`config.mk`:
```
export PLATFORM = asap7
export DESIGN_NAME = vram_display_reader
export DESIGN_NICKNAME = d
export VERILOG_FILES = /design/src/rtl/vram_display_reader.sv
export SDC_FILE = /design/constraint.sdc
export NUM_CORES = 1
export LEC_CHECK = 0
export BUFFER_PORTS_ARGS = -buffer_cell BUFx2_ASAP7_75t_R
export CAP_MARGIN = 30
export CORE_ASPECT_RATIO = 1.5
export CORE_MARGIN = 2
export CORE_UTILIZATION = 58
export CORNER = TC
export CTS_CLUSTER_DIAMETER = 8
export CTS_CLUSTER_SIZE = 10
export DETAILED_ROUTE_END_ITERATION = 10
export PLACE_DENSITY = 0.83
export SLEW_MARGIN = 20
export SYNTH_ARGS = -nofsm -noshare
export SYNTH_HDL_FRONTEND = slang
export SYNTH_SLANG_ARGS = --single-unit
```
`constraint.sdc`:
```
# times in ps, capacitances in fF
create_clock -name clk_i -period 342 [get_ports clk_i]
set_clock_uncertainty 15 [all_clocks]
set_input_delay 51.3 -clock clk_i [delete_from_list [all_inputs] [get_ports clk_i]]
set_output_delay 51.3 -clock clk_i [all_outputs]
set_load 2 [all_outputs]
```
`src/rtl/vram_display_reader.sv`:
```
// vram_display_reader
//
// Scans a 1-bit-per-pixel VRAM in raster order and produces VGA timing
// together with RGB444 pixel colours. Every state change is gated by
// pixel_tick_i. One read address is issued per active pixel. The VRAM
// returns its data one clk after the address. Ticks are always at least two
// clks apart, so the data for the current address is valid at the next tick.
//
// Ports
//   clk_i              system clock (single domain)
//   reset_i            synchronous, active-high reset
//   pixel_tick_i       one-clk pixel enable, never on two consecutive clks
//   vram_rd_data_i     VRAM read data (bit 0 is the cell value)
//   vram_rd_address_o  VRAM read address (raster index of the current pixel)
//   hsync_o, vsync_o   active-low sync pulses
//   rgb_o              RGB444 pixel colour
//   video_on_o         high while rgb_o shows an active pixel
//   vblank_o           high while the displayed line is below the active area
//   frame_start_o      one-clk pulse after the tick that wraps the frame
//
// Handshake: there is none. pixel_tick_i is a qualifier. The outputs are
// registered on a tick from the pre-tick counters, so they lag the counters
// by exactly one pixel. vram_rd_address_o follows the counters, not the
// outputs.

module vram_display_reader #(
    parameter int          ACTIVE_COLUMNS = 640,
    parameter int          ACTIVE_ROWS    = 480,
    parameter int          ADDR_WIDTH     = $clog2(ACTIVE_COLUMNS * ACTIVE_ROWS),
    parameter int          DATA_WIDTH     = 1,
    parameter int          H_FRONT        = 16,
    parameter int          H_SYNC         = 96,
    parameter int          H_BACK         = 48,
    parameter int          V_FRONT        = 10,
    parameter int          V_SYNC         = 2,
    parameter int          V_BACK         = 33,
    parameter logic [11:0] SAND_COLOR     = 12'hFC0,
    parameter logic [11:0] BG_COLOR       = 12'h000
) (
    input  logic                  clk_i,
    input  logic                  reset_i,
    input  logic                  pixel_tick_i,
    input  logic [DATA_WIDTH-1:0] vram_rd_data_i,
    output logic [ADDR_WIDTH-1:0] vram_rd_address_o,
    output logic                  hsync_o,
    output logic                  vsync_o,
    output logic [11:0]           rgb_o,
    output logic                  video_on_o,
    output logic                  vblank_o,
    output logic                  frame_start_o
);

    localparam int H_TOTAL = ACTIVE_COLUMNS + H_FRONT + H_SYNC + H_BACK;
    localparam int V_TOTAL = ACTIVE_ROWS + V_FRONT + V_SYNC + V_BACK;
    localparam int HW      = $clog2(H_TOTAL);
    localparam int VW      = $clog2(V_TOTAL);

    localparam logic [HW-1:0] H_LAST     = HW'(H_TOTAL - 1);
    localparam logic [VW-1:0] V_LAST     = VW'(V_TOTAL - 1);
    localparam logic [HW-1:0] H_ACTIVE   = HW'(ACTIVE_COLUMNS);
    localparam logic [VW-1:0] V_ACTIVE   = VW'(ACTIVE_ROWS);
    localparam logic [HW-1:0] HS_FIRST   = HW'(ACTIVE_COLUMNS + H_FRONT);
    localparam logic [HW-1:0] HS_LAST    = HW'(ACTIVE_COLUMNS + H_FRONT + H_SYNC - 1);
    localparam logic [VW-1:0] VS_FIRST   = VW'(ACTIVE_ROWS + V_FRONT);
    localparam logic [VW-1:0] VS_LAST    = VW'(ACTIVE_ROWS + V_FRONT + V_SYNC - 1);

    // Scan position and address
    logic [HW-1:0]         h_q, h_d;
    logic [VW-1:0]         v_q, v_d;
    logic [ADDR_WIDTH-1:0] addr_q, addr_d;

    // Registered outputs
    logic        hsync_q, hsync_d;
    logic        vsync_q, vsync_d;
    logic [11:0] rgb_q, rgb_d;
    logic        video_on_q, video_on_d;
    logic        vblank_q, vblank_d;
    logic        frame_start_q, frame_start_d;

    logic active;
    logic frame_wrap;

    assign active = (h_q < H_ACTIVE) && (v_q < V_ACTIVE);

    always_comb begin
        h_d        = h_q;
        v_d        = v_q;
        addr_d     = addr_q;
        frame_wrap = 1'b0;

        if (pixel_tick_i) begin
            if (h_q == H_LAST) begin
                h_d = '0;
                if (v_q == V_LAST) begin
                    v_d        = '0;
                    frame_wrap = 1'b1;
                end else begin
                    v_d = v_q + 1'b1;
                end
            end else begin
                h_d = h_q + 1'b1;
            end

            // The address counts active pixels only. It therefore rests on
            // the first pixel of the next line through horizontal blanking.
            // After the last visible pixel it rests one past the end until
            // the frame wraps.
            if (frame_wrap) begin
                addr_d = '0;
            end else if (active) begin
                addr_d = addr_q + 1'b1;
            end
        end
    end

    always_comb begin
        hsync_d       = hsync_q;
        vsync_d       = vsync_q;
        rgb_d         = rgb_q;
        video_on_d    = video_on_q;
        vblank_d      = vblank_q;
        // The pulse occupies only the clk after the wrapping tick.
        frame_start_d = pixel_tick_i && frame_wrap;

        if (pixel_tick_i) begin
            hsync_d    = !((h_q >= HS_FIRST) && (h_q <= HS_LAST));
            vsync_d    = !((v_q >= VS_FIRST) && (v_q <= VS_LAST));
            video_on_d = active;
            vblank_d   = (v_q >= V_ACTIVE);
            if (active) begin
                rgb_d = vram_rd_data_i[0] ? SAND_COLOR : BG_COLOR;
            end else begin
                rgb_d = 12'h000;
            end
        end
    end

    always_ff @(posedge clk_i) begin
        if (reset_i) begin
            h_q           <= '0;
            v_q           <= '0;
            addr_q        <= '0;
            hsync_q       <= 1'b1;
            vsync_q       <= 1'b1;
            rgb_q         <= 12'h000;
            video_on_q    <= 1'b0;
            vblank_q      <= 1'b0;
            frame_start_q <= 1'b0;
        end else begin
            h_q           <= h_d;
            v_q           <= v_d;
            addr_q        <= addr_d;
            hsync_q       <= hsync_d;
            vsync_q       <= vsync_d;
            rgb_q         <= rgb_d;
            video_on_q    <= video_on_d;
            vblank_q      <= vblank_d;
            frame_start_q <= frame_start_d;
        end
    end

    assign vram_rd_address_o = addr_q;
    assign hsync_o           = hsync_q;
    assign vsync_o           = vsync_q;
    assign rgb_o             = rgb_q;
    assign video_on_o        = video_on_q;
    assign vblank_o          = vblank_q;
    assign frame_start_o     = frame_start_q;

endmodule

```
Yosys cells after proc, flatten, opt, wreduce, memory -nomap -nowiden
Cells that the tools add are included.
W data, S select, Z words.
{"block": "totals", "regBits": 56, "latch_bits": 0, "ramBits": 0, "mem_bits_ro": 0, "out_inout_bits": 36, "mem_count": 0}
{"block": "op_classes", "add_sub_neg": 3, "n_mul": 0, "n_div": 0, "order_cmp": 7, "n_eq_ne": 2, "shifts": 0, "n_mux": 10, "bitwise_logic": 0, "reduce_logical": 9}
{"op": "$mux W19", "n": 2}
{"op": "$mux W12", "n": 2}
{"op": "$add A10 B1 Y10 const B", "n": 2}
{"op": "$eq A10 B10 Y1 const B", "n": 2}
{"op": "$ge A10 B9 Y1 const B", "n": 2}
{"op": "$mux W10", "n": 2}
{"op": "$add A19 B1 Y19 const B", "n": 1}
{"op": "$ge A10 B10 Y1 const B", "n": 1}
{"op": "$le A10 B10 Y1 const B", "n": 1}
{"op": "$le A10 B9 Y1 const B", "n": 1}
{"op": "$lt A10 B10 Y1 const B", "n": 1}
{"op": "$lt A10 B9 Y1 const B", "n": 1}
{"op": "$logic_and A1 B1 Y1", "n": 4}
{"op": "$mux W1", "n": 4}
{"op": "$reduce_and A2 Y1", "n": 2}
{"op": "$logic_not A1 Y1", "n": 2}
{"op": "$reduce_bool A2 Y1", "n": 1}

Depth between registers and ports, before layout
Gate-level depths: netlist (run 1).
{"block": "depth", "depth_word": 6, "mapped_depth": 7, "mapped_depth_nobuf": 5}

Least setup slack after synthesis (run 1)
Ideal clock, no wire load.
{"block": "synth_timing", "path_kind": "flip-flop to flip-flop", "start": "reg v_q[4]", "end": "reg addr_q[2], in the netlist vram_rd_address_o[2]", "setup_time_ps": 19.9, "t_arrival_ps": 278.2, "required_ps": 307.1, "setup_slack_ps": 28.9, "path_stages_with_launch": 7, "n_path_buf": 1, "period_less_slack_ps": 313.1, "cell_sequence": "DFFHQNx1 -> AND4x1 -> AND5x2 -> AO31x2 -> BUFx6f -> AND5x2 -> OA31x2"}
{"block": "synth_via", "elab_chain_cells": 6}
{"element": "start, declared", "line_no": "69", "rtl": "logic [VW-1:0] v_q, v_d;"}
{"element": "start signal, assigned", "line_no": "151", "rtl": "v_q <= v_d;"}
{"element": "branches (longest 6 deep; another with $lt A10 B9 Y1)"}
{"element": "end signal, assigned", "line_no": "152", "rtl": "addr_q <= addr_d;"}
{"element": "end, declared", "line_no": "70", "rtl": "logic [ADDR_WIDTH-1:0] addr_q, addr_d;"}
Parallel ways; which one is timed is not known. The select of a mux whose other input is x is not followed.
A chain may end at the register's enable or synchronous reset.

Worst setup path in the final report (run 1)
{"block": "layout_timing", "start": "reg h_q[3]", "end": "reg addr_q[18], in the netlist vram_rd_address_o[18]"}
{"block": "layout_via", "elab_chain_cells": 5}
{"element": "start, declared", "line_no": "68", "rtl": "logic [HW-1:0] h_q, h_d;"}
{"element": "start signal, assigned", "line_no": "140", "rtl": "h_q <= '0;"}
{"element": "start signal, assigned", "line_no": "150", "rtl": "h_q <= h_d;"}
{"element": "branches (longest 5 deep; another with $lt A10 B10 Y1)"}
Parallel ways; which one is timed is not known. The select of a mux whose other input is x is not followed.

==> results.txt, run 1 <==
- The die is roughly 14 um tall.
- The path class of the tightest hold or removal check is input pin to flip-flop.
* Total placed cells including tap cells: 414
- IR analysis of the VDD net gives a maximum drop of between 0.001 and 0.0015 V.
- At the pin with the least slew margin, the transition time is ~140 ps.
- Share of power burned in combinational logic: under 10%
- The flow ran to the end, and the final reports show no timing, DRC or antenna violations.
- The H-tree generated during clock tree synthesis spans 2 levels.
- PortBufs: 33
- Fill cell count: between 300 and 400
- Final Cycle Share: 91.72%
* Top flip-flop cell by instance count after synthesis: DFFHQNx1
- CTS saw between 40 and 50 sinks.
* Number of resized instances in the post-cts repair step: 0
* Worst setup margin: approximately 28 ps
- Post-Layout Cell Count: ~420
* Root Buffer: BUFx2
- Flop2flop setup slack: about 28 ps
* Most used standard cells in the synthesized netlist: DFFHQNx1, INVx1, AND3x1
- In this run the static leakage power is between 30 and 40 nW.
- After detailed routing, the number of remaining DRC violations is 0.
- Post-CTS setup repair buffer count: 0
- The final layout contains routed wiring with a total length of 779 um.
* Starting Density: about three fifths
- Max frequency: 3.188 GHz
- Hold-fix buffers, CTS: 0
* Gate count after technology mapping: about 310
- Net Switching: between 0.06 and 0.07 mW
* Share of final-layout standard cells stronger than drive strength 1: around 31%
- After detailed routing, the number of vias per cell comes to 6.718.
* Total number of placement rows: 36
- The detailed router put a total of between 200 and 300 um of wire on M2.
- Detailed routing placed a total of around 53 um of wire on M4.
- After global routing the overflow that remains totals 0.
* Peak fanout along the critical path: 11
- Area growth, synth to finish: 13.61%
- After synthesis the netlist holds a flip-flop and latch count of 45.
- Routed Antenna Nets: 0
- Path depth of the worst reg2reg path: 5
- The worst setup path is launched from a flip-flop.
- Die W: approximately 11 um
- Clock-pin slew of the registers on the worst-case setup and hold paths: around 38 ps
- At the worst endpoint, the required time is 383 ps.
- In this run, the number of DRC markers left after iteration 0 of detailed routing was 79.
- Summed instance area of the synthesized netlist: approximately 38 um2
- Number of distinct standard cells referenced by the synthesized netlist: 33
- In this run the critical register-to-register path is launched from h_q[3]$_SDFFE_PP0P_.
- Worst Setup End Kind: flip-flop
* Number of vias after detailed routing: 2835
* Worst skew pair latency: approximately 57 ps
- Routed length per placed instance: 1.846 um
* CTS Buffer Depth: 2
- At the end of routability-driven placement, the weighted congestion stood at just under 0.6.
- Global routing consumed, over all layers together, 6.629% of the routing resources.
- For this run, the detailed router's first-pass iteration total came to 3.
* Internal power: between 0.15 and 0.2 mW
- Wire length on M3: 449 um
* Largest area contributor in the synthesized netlist: DFFHQNx1
- The worst setup path is of the flip-flop to flip-flop kind.
- Largest net degree at the start of global routing: 20
- Setup violations remaining at the end of the flow were counted as 0.
- By area the synthesized netlist is led by DFFHQNx1, AND3x1, OR3x1, INVx1, OR4x1.
- After the last flow step, the layout net total stands at 353.
- Measured against its own limit, the worst slew margin works out to a little under three fifths.
* Post-Syn Area per Cell: between 0.1 and 0.15 um2
* Worst endpoint data arrival time: 355 ps
- Count of maximum capacitance violations: 0
- TritonCTS clock tree: done
- Portion of the post-synthesis area used by sequential elements: around 34%
- Post-synth ARST share: 0%
- The number of hold-slack violations in the final timing report was 0.
- The worst hold path was traced through 3 stages.
- In this run the most critical hold path is launched from vram_rd_data_i.
- Net switching fraction of the power: roughly a quarter
- CTS buffer count: 5
- Summed over its instances, the top area cell type makes up between 30% and 40% of the synthesized netlist area.
- In this run the standard cell core region covers 63.51 um2.
- During I/O placement, the number of pins put on the boundary was 40.
- Endpoint of the most critical register-to-register path: vram_rd_address_o[18]$_SDFFE_PP0P_
- In the final timing run, aggregate negative setup slack is 0 ps.
- Sequential cells burn 62.1% of the power.
- Syn. warnings: 1
* Overall die area: around 150 um2
- Most instantiated library cell after synthesis: DFFHQNx1
- RSZ-0062 raised after global routing: no
- Pre-CTS setup slack: 33.60 ps
* Hold endpoint: rgb_o[10]$_SDFFE_PP0P_
* Post-detailed-placement half-perimeter wirelength: around 620 um
- The routed design could run at a clock period as short as about 310 ps.
- Pwr/cell area: slightly below 6000 mW/mm2
* Max-slew violation count: 0
- Finished Core Util: about 68%
- Antenna Cells: 0
- The first global-routing pass estimated 1291 um of wire.
* Power share of the clock group: 28.6%
- Number of global-route vias before repair: between 2000 and 3000
==> worst max-delay path, cell delays in order, from the launching register on <==
cell and delay (ps):
DFFHQNx1 60, OR4x1 40, OR4x1 69, OR4x1 64
AO22x1 34, AO32x1 31
==> worst max-delay path by stage <==
stage                   startpoint                            endpoint  slack [ps]  cells after the start
2_1_floorplan  v_q[4]$_SDFFE_PP0P_   vram_rd_address_o[2]$_SDFFE_PP0P_          29                      6
3_3_place_gp   h_q[3]$_SDFFE_PP0P_  vram_rd_address_o[18]$_SDFFE_PP0P_          36                      5
3_5_place_dp   h_q[3]$_SDFFE_PP0P_  vram_rd_address_o[18]$_SDFFE_PP0P_          34                      5
4_1_cts        h_q[3]$_SDFFE_PP0P_  vram_rd_address_o[18]$_SDFFE_PP0P_          30                      5
5_1_grt        h_q[3]$_SDFFE_PP0P_  vram_rd_address_o[18]$_SDFFE_PP0P_          19                      5
6_report       h_q[3]$_SDFFE_PP0P_  vram_rd_address_o[18]$_SDFFE_PP0P_          28                      5
==> power groups by stage <==
stage	Clock, mW	Combinational, mW	Sequential, mW
global route	0.0774	0.0249	0.157
global placement	0	0.0233	0.164
floorplan	0	0.0175	0.165
detailed placement	0	0.0236	0.164
CTS	0.0727	0.0236	0.157
finish	0.0725	0.0235	0.157
==> registers in the layout (all words and copies together), names as in the netlist <==
signal / count
video_on_o: 1
vsync_o: 1
hsync_o: 1
v_q: 10
vblank_o: 1
h_q: 10
vram_rd_address_o: 19
frame_start_o: 1
rgb_o: 1
==> cell families after synthesis <==
logic type | share of synthesized area [%]
AOI/OAI and AO/OA | 18.47
xor gates and xnor gates | 3.021
buffers and inverters | 10.21
DFF | 34.42
other | 0.1147
and+or+nand+nor | 33.77
==> metal layers <==
| metal | global-route usage (%) | up-vias | share of wire, % |
|---|---|---|---|
| M3 | 15.95 | 162 | 58 |
| M2 | 11.88 | 1500 | 32 |
| M1 | - | 1142 | - |
| M6 | 0 | 0 | 0 |
| M4 | 1.847 | 31 | 6.8 |
| M5 | 1.925 | 0 | 3.2 |
| M7 | 0 | - | 0 |
==> through the flow <==
stage	cell area, um2	power, mW	hold WS, ps
floorplan	38.35	0.1827	47.19
global placement	42.73	0.1878	51.21
detailed placement	42.73	0.1881	51.85
CTS	43.32	0.2536	11.27
global route	43.32	0.2597	9.989
finish	43.32	0.2534	12.08
==> placed cells by master, fill, tap and decap left out <==
cell type / n
DFFHQNx1: 45
INVx1: 41
BUFx2: 41
AND3x1: 25
OR3x1: 22
BUFx3: 21
NAND2x1: 18
OR4x1: 17
AND2x2: 12
NOR2x1: 12
OAI21x1: 11
AO21x1: 10
OR5x1: 7
OR2x2: 7
AO32x1: 6
OA21x2: 6
TIELOx1: 6
AND4x1: 5
AO31x2: 5
OA211x2: 5
AOI21x1: 5
XOR2x2: 3
AND5x1: 3
OA31x2: 3
XNOR2x1: 2
NOR3x1: 2
AND5x2: 2
AO22x1: 2
XNOR2x2: 2
OAI22x1: 1
AOI211x1: 1
NAND3x1: 1
BUFx6f: 1
==> area by class of cell <==
cell class                      instances  area, um2  area share, %
Inverter                               41      1.793          4.140
Tap cell                               72      2.100          4.847
Multi-Input combinational cell        195      21.07          48.64
Tie cell                                6     0.2624         0.6059
Clock buffer                            8     0.5832          1.346
Sequential cell                        45      13.12          30.29
Timing Repair Buffer                   55      4.389          10.13
(Power assumes the default switching activity.)
==> run 2, diff against run 1 <==
- CORE_MARGIN: 2 -> 1
==> run 2 against run 1 <==
Worst setup slack worse by 1.1 ps. Cell area down 0.57%. Register-to-register slack hardly changed. Critical endpoint unchanged. Cell count decreased by 0.95%. Fmax shrank 0.34%. Sequential power is essentially flat. Highest routed layer unchanged. Largest cell class unchanged. Flip-flop and latch count is the same. Via count is 1.3% lower. Sequential share of layout area rose by 0.17 points. First-iteration DRC count decreased by 27%. Critical path depth unchanged. Largest power group unchanged.
==> results.txt, run 2 (synthesis results as in run 1) <==
- The flow ran to the end, and the final reports show no timing, DRC or antenna violations.
- The number of inserted diodes was 0 (unchanged).
- Class of the tightest hold or removal check: input pin to flip-flop
- The final wirelength was 704 um (-9.6%).
- Hold path startpoint: reset_i
- The die footprint was 102.8 um2 (-30%).
- The global-route usage over all layers was 8.874% (+2.2 points).
- Slew @ Worst Pin: 88.38 ps (-49.94 ps)
- The top achievable clock speed came to 3.177 GHz (-0.34%).
* First-pass GRT wire length: 1171 um (-9.3%)
- The vias after detailed routing came to 2798 (-1.3%).
- The logic gate share of total power was 8.9% (-0.4 points).
* Routed Antenna Nets: 0 (unchanged)
- Flip-flop count of the largest register, all copies and words added: 19 (unchanged)
- The per-cell via count in the routed design was 6.694 (-0.36%).
- Leaving out fill and tap cells, the most frequent cells in the layout are DFFHQNx1, INVx1, BUFx2.
- The largest net degree at the start of global routing is 20 (unchanged).
* Worst hold slack: 5.692 ps (-6.387 ps)
* Final Instance Area: 43.07 um2 (-0.57%)
- Placed inst area: 42.50 um2 (-0.55%)
- The fraction of power consumed by the clock network was 29.3% (+0.7 points).
- The number of buffers added to fix hold violations after cts came to 0 (unchanged).
* Net Switching: 0.06250 mW (-2.9%)
- The worst-case setup slack after placement is 33.58 ps (-0.01370 ps).
- The required time of the critical path came to 383 ps (about the same).
- The global routing stage identified its most utilized layer as M3.
- The number of hold-slack violations in the final timing report is 0 (unchanged).
- The endpoint identified for the worst register-to-register timing path is vram_rd_address_o[18]$_SDFFE_PP0P_.
- The switching power as a share of total power is 24.52% (-0.88 points).
- DRC violations left: 0 (unchanged)
* CTS buffer count: 5 (unchanged)
* Internal power: 0.1923 mW (+1.8%)
- The worst setup path is launched from a flip-flop.
- Routed length per placed instance: 1.684 um (-8.8%)
- PortBufs: 33 (unchanged)
* FF-to-FF Start: h_q[3]$_SDFFE_PP0P_
- The buffer count from post-CTS setup fixing came to 0 (unchanged).
- The slack of the worst reg-to-reg path is 27 ps (about the same).
- The maximum fanout along the worst path was 11 (unchanged).
- The slack of the critical path was 27.25 ps (-1.054 ps).
* Drt first-iter violations: 58 (-27%)
* Placer congestion estimate: 0.5373 (-8.6%)
- Clock-pin slew of the registers on the worst-case setup and hold paths: 39 ps (about the same)
- Critical path type: flip-flop to flip-flop
- Worst endpoint data arrival time: 356 ps (+2 ps)
* CTS Buffer Depth: 2 (unchanged)
- The overall die height was 11.93 um (-14%).
* Time the worst path needs with I/O delays and setup: 314.7 ps (+1.054 ps)
- Initial DRT Pass Iterations: 2 (-1)
* Global-route M4 utilization: 2.238% (+0.39 points)
- The global routing M2 resource utilization came to 15.76% (+3.9 points).
- Final setup TNS: 0 ps (unchanged)
* Root Buffer: BUFx2
* Total congestion overflow: 0 (unchanged)
- The tightest slew margin relative to the limit was 72.38% (+16 points).
* Total number of placement rows: 36 (unchanged)
- Most common cell after layout, fill and taps aside: DFFHQNx1
* Fill cell count: 378 (+6.5%)
* Post-detailed-placement half-perimeter wirelength: 549.9 um (-11%)
- TritonCTS clock tree: done
* Count of nets after finishing: 351 (-0.57%)
* RSZ-0062 raised after global routing: no
* I/O pin count: 40 (unchanged)
- Max-slew violation count: 0 (unchanged)
* Part of the total power dissipated in sequential elements: 61.7% (-0.4 points)
* Worst IR drop on VDD: 0.002004 V (+34%)
* Count of maximum capacitance violations: 0 (unchanged)
- The worst setup path is captured at a flip-flop.
* Area growth, synth to finish: 12.96%
- The worst hold path depth was 2 (-1).
* Worst skew pair latency: 56 ps (about the same)
- The power per cell area was 5918 mW/mm2 (+1.2%).
- The standby leakage power is 39.23 nW (-0.79%).
- Sink Count: 45 (unchanged)
- M3 Usage GRT: 21.49% (+5.5 points)
- The number of global-route vias before repair was 2657 (-5.0%).
* Path depth of the worst reg2reg path: 5 (unchanged)
- The final count of negative-setup-slack endpoints was 0 (unchanged).
* Std-Cell Core Area: 64.04 um2 (+0.83%)
* Share of final-layout standard cells stronger than drive strength 1: 30.06% (-0.80 points)
- The part of the cycle the worst path needs was 92.03% (+0.31 points).
- Hold endpoint: vram_rd_address_o[1]$_SDFFE_PP0P_
* Starting Density: 59.54% (-0.49 points)
- The share of the core filled with cells in the final layout was 67.26% (-0.95 points).
* Number of resized instances in the post-cts repair step: 0 (unchanged)
- The horizontal die dimension was 8.619 um (-19%).
- Depth of the CTS H-tree: 2 (unchanged)
-- run 2: worst max path at each step --
stage / start / endpoint / slack [ps] / depth (start not counted)
5_1_grt: h_q[3]$_SDFFE_PP0P_ / vram_rd_address_o[18]$_SDFFE_PP0P_ / 21 / 5
4_1_cts: h_q[3]$_SDFFE_PP0P_ / vram_rd_address_o[18]$_SDFFE_PP0P_ / 29 / 5
3_5_place_dp: h_q[3]$_SDFFE_PP0P_ / vram_rd_address_o[18]$_SDFFE_PP0P_ / 34 / 5
2_1_floorplan: v_q[4]$_SDFFE_PP0P_ / vram_rd_address_o[2]$_SDFFE_PP0P_ / 29 / 6
3_3_place_gp: h_q[3]$_SDFFE_PP0P_ / vram_rd_address_o[18]$_SDFFE_PP0P_ / 36 / 5
6_report: h_q[3]$_SDFFE_PP0P_ / vram_rd_address_o[18]$_SDFFE_PP0P_ / 27 / 5
-- run 2: critical path, stage by stage (launching register included) --
cell	delay (ps)
DFFHQNx1	59
OR4x1	41
OR4x1	69
OR4x1	63
AO22x1	34
AO32x1	31
-- run 2: power groups by stage --
stage                     registers, mW  clock network (mW)  logic [mW]
after floorplan                   0.165                   0      0.0175
after global placement            0.164                   0      0.0227
after detailed placement          0.164                   0      0.0228
after CTS                         0.157              0.0762      0.0229
after global routing              0.157              0.0800      0.0240
final                             0.157              0.0747      0.0228
-- run 2: metrics by stage --
step | total power [mW] | std cells
3_5_place_dp | 0.1873 | 412
3_3_place_gp | 0.1871 | 412
2_1_floorplan | 0.1827 | 314
5_1_grt | 0.2614 | 418
4_1_cts | 0.2564 | 418
6_report | 0.2549 | 418
-- run 2: per-layer routing --
layer / vias up / wire (um)
M5: 0 / 34
M4: 38 / 52
M3: 153 / 395
M6: 0 / 0
M2: 1472 / 222
M1: 1135 / -
M7: - / 0
-- run 2: area by class of cell --
| type | count | area [um2] | area share [%] |
|---|---|---|---|
| multi-input cells | 195 | 21.07 | 48.92 |
| clock buffers | 6 | 0.5686 | 1.320 |
| flip-flops and latches | 45 | 13.12 | 30.47 |
| tie cells | 6 | 0.2624 | 0.6093 |
| inverters | 41 | 1.793 | 4.164 |
| repair buffers | 53 | 4.155 | 9.648 |
| well taps | 72 | 2.100 | 4.875 |
==> run 3, diff against run 2 <==
- CELL_PAD_IN_SITES_DETAIL_PLACEMENT: default -> 1
- CELL_PAD_IN_SITES_GLOBAL_PLACEMENT: default -> 1
- CORE_UTILIZATION: 58 -> 45
- PLACE_DENSITY: 0.83 -> 0.82
- SLEW_MARGIN: 20 -> 10
==> run 3 against run 2 <==
Fmax is 1.2% lower. Cell count is 3.1% higher. Via count is 0.25% lower. Non-clock buffer count is 1 higher. Combinational power hardly changed. Critical path depth stayed put. Register-to-register slack worse by 4 ps. Sequential share of layout area is 0.57 points lower. Flip-flop and latch count stayed put. Largest cell class unchanged.
==> results.txt, run 3 (synthesis results as in run 1) <==
- The run finished with clean final reports.
- Antenna Cells: 0 (unchanged)
- Drt first-iter violations: 61 (+5.2%)
- The worst register-to-register path begins at h_q[3]$_SDFFE_PP0P_.
- The number of buffers added to fix hold violations after cts came to 0 (unchanged).
- WP data required: 382 ps (about the same)
- Vias per std cell: 6.476 (-3.3%)
- The flip-flop count of the largest register after layout came to 19 (unchanged).
* Peak fanout along the critical path: 11 (unchanged)
* Largest net degree at the start of global routing: 22 (+10%)
- The effective utilization at floorplan came to 46.22% (-13 points).
* DRC violations left: 0 (unchanged)
- Total number of placement rows: 41 (+14%)
- Traced cell by cell, the critical path runs through OR4x1 -> OR4x1 -> OR4x1 -> AO22x1 -> AO32x1.
* Post-CTS setup repair buffer count: 0 (unchanged)
* Time the worst path needs with I/O delays and setup: 318.5 ps (+3.739 ps)
* Remaining max-slew budget at the tightest pin: 72.09% (-0.29 points)
* Worst hold path stage count: 3 (+1)
- Final setup TNS: 0 ps (unchanged)
- Sink Count: 45 (unchanged)
* Root Buffer: BUFx4
* Slew @ Worst Pin: 89.30 ps (+0.9192 ps)
* Leakage power figure: 40.07 nW (+2.2%)
* Pwr/cell area: 6436 mW/mm2 (+8.8%)
- The buffer levels on the longest clock path came to 2 (unchanged).
- Sort of element at the start of the critical path: flip-flop
- The H-tree depth came to 2 (unchanged).
* Final Cycle Share: 93.12% (+1.1 points)
- Max-slew violation count: 0 (unchanged)
- CTS buffer count: 5 (unchanged)
* Routed length per placed instance: 1.847 um (+9.7%)
- PortBufs: 33 (unchanged)
- CP max stage delay: 70 ps (about the same)
- The length in cells of the worst reg-to-reg path was 5 (unchanged).
- RSZ-0062 raised after global routing: no
- The clock-pin slew on the worst setup and hold paths is 26 ps (-13 ps).
- Endpoint of the most critical register-to-register path: vram_rd_address_o[18]$_SDFFE_PP0P_
* Count of final setup violators: 0 (unchanged)
- The slack of the critical path is 23.51 ps (-3.739 ps).
- The slack of the worst reg-to-reg path came to 24 ps (-4 ps).
- The clock latency at the later pin of the worst-skew pair was 58 ps (+2 ps).
- The data arrival time of the critical path is 359 ps (+3 ps).
* First-pass GRT wire length: 1303 um (+11%)
- The worst hold path terminates at rgb_o[10]$_SDFFE_PP0P_.
* Pre-CTS setup slack: 29.15 ps (-4.429 ps)
- The overall die height came to 13.27 um (+11%).
- Class of the tightest hold or removal check: input pin to flip-flop
* Wire length reported by the detailed router: 796 um (+13%)
- The library cell used most frequently in the layout, excluding fill and tap cells, is DFFHQNx1.
- Count of final hold-check violations: 0 (unchanged)
- The startpoint identified for the worst hold timing path is vram_rd_data_i.
- Worst IR drop on VDD: 0.002817 V (+41%)
- The vias after detailed routing is 2791 (-0.25%).
- The number of global-route vias before repair is 2839 (+6.8%).
- The die footprint was 126.3 um2 (+23%).
- The final hold slack came to 12.85 ps (+7.154 ps).
- Placer congestion estimate: 0.5503 (+2.4%)
- The slowest stage of the critical path is the OR4x1 cell.
* Count of nets after finishing: 352 (+0.28%)
- The first-pass iteration count of the detailed router was 3 (+1).
* Critical Path Most Common Cell: OR4x1
- TritonCTS built the clock tree.
* Total Routing Usage GR: 8.083% (-0.79 points)
- The global route total overflow is 0 (unchanged).
* Area growth, synth to finish: 15.10%
- The core box area came to 82.49 um2 (+29%).
- The half-perimeter wire length of the detailed placement result is 627.8 um (+14%).
- Die W: 9.515 um (+10%)
- I/O pin count: 40 (unchanged)
- Count of maximum capacitance violations: 0 (unchanged)
- Worst Setup End Kind: flip-flop
* Routed Antenna Nets: 0 (unchanged)
- The top achievable clock speed is 3.140 GHz (-1.2%).
- The critical path is of the flip-flop to flip-flop type.
* Share of final-layout standard cells stronger than drive strength 1: 30.66% (+0.60 points)
- In the layout the commonest cells are DFFHQNx1, INVx1, BUFx2.
- Number of resized instances in the post-cts repair step: 0 (unchanged)
-- run 3: cell types whose count changed in the layout (fill, tap and decap cells not counted) --
cell    delta
BUFx2      -5
BUFx4f     +2
BUFx4      +5
BUFx6f     +1
-- run 3: area by class of cell --
class	count	area (um2)
Clock buffer	8	0.9477
Fill cell	612	38.61
Inverter	41	1.793
Multi-Input combinational cell	195	21.07
Sequential cell	45	13.12
Tap cell	82	2.391
Tie cell	6	0.2624
Timing Repair Buffer	54	4.301
-- run 3: worst max-delay path by stage --
stage	start	to	depth (start not counted)	slack [ps]
4_1_cts	h_q[3]$_SDFFE_PP0P_	vram_rd_address_o[18]$_SDFFE_PP0P_	5	24
3_3_place_gp	h_q[3]$_SDFFE_PP0P_	vram_rd_address_o[18]$_SDFFE_PP0P_	5	32
2_1_floorplan	v_q[4]$_SDFFE_PP0P_	vram_rd_address_o[2]$_SDFFE_PP0P_	6	29
6_report	h_q[3]$_SDFFE_PP0P_	vram_rd_address_o[18]$_SDFFE_PP0P_	5	24
3_5_place_dp	h_q[3]$_SDFFE_PP0P_	vram_rd_address_o[18]$_SDFFE_PP0P_	5	29
5_1_grt	h_q[2]$_SDFFE_PP0P_	vram_rd_address_o[18]$_SDFFE_PP0P_	5	16
-- run 3: through the flow --
step / total power [mW] / utilization (%) / instances / cell area (um2)
final: 0.2825 / 53.20 / 431 / 43.89
after global routing: 0.2885 / 53.20 / 431 / 43.89
after floorplan: 0.1827 / - / 314 / 38.35
after CTS: 0.2838 / 53.20 / 431 / 43.89
after global placement: 0.1875 / 52.05 / 423 / 42.94
after detailed placement: 0.1877 / 52.05 / 423 / 42.94
-- run 3: where the power goes --
group	switching, mW	total, mW	internal (mW)
Combinational	0.0140	0.0231	0.00906
Clock	0.0521	0.102	0.0494
Sequential	0.00117	0.158	0.157
-- run 3: routing by layer --
| layer | track usage [%] | routed length [um] |
|---|---|---|
| M5 | 2.881 | 33 |
| M6 | 0 | 0 |
| M4 | 2.072 | 44 |
| M2 | 14.84 | 259 |
| M7 | 0 | 0 |
| M3 | 19.02 | 459 |
-- run 3: worst max-delay path: cells and delay by family (launching register included) --
family          cells  cell delay [ps]
flops               1               56
simple gates        3              177
compound gates      2               66
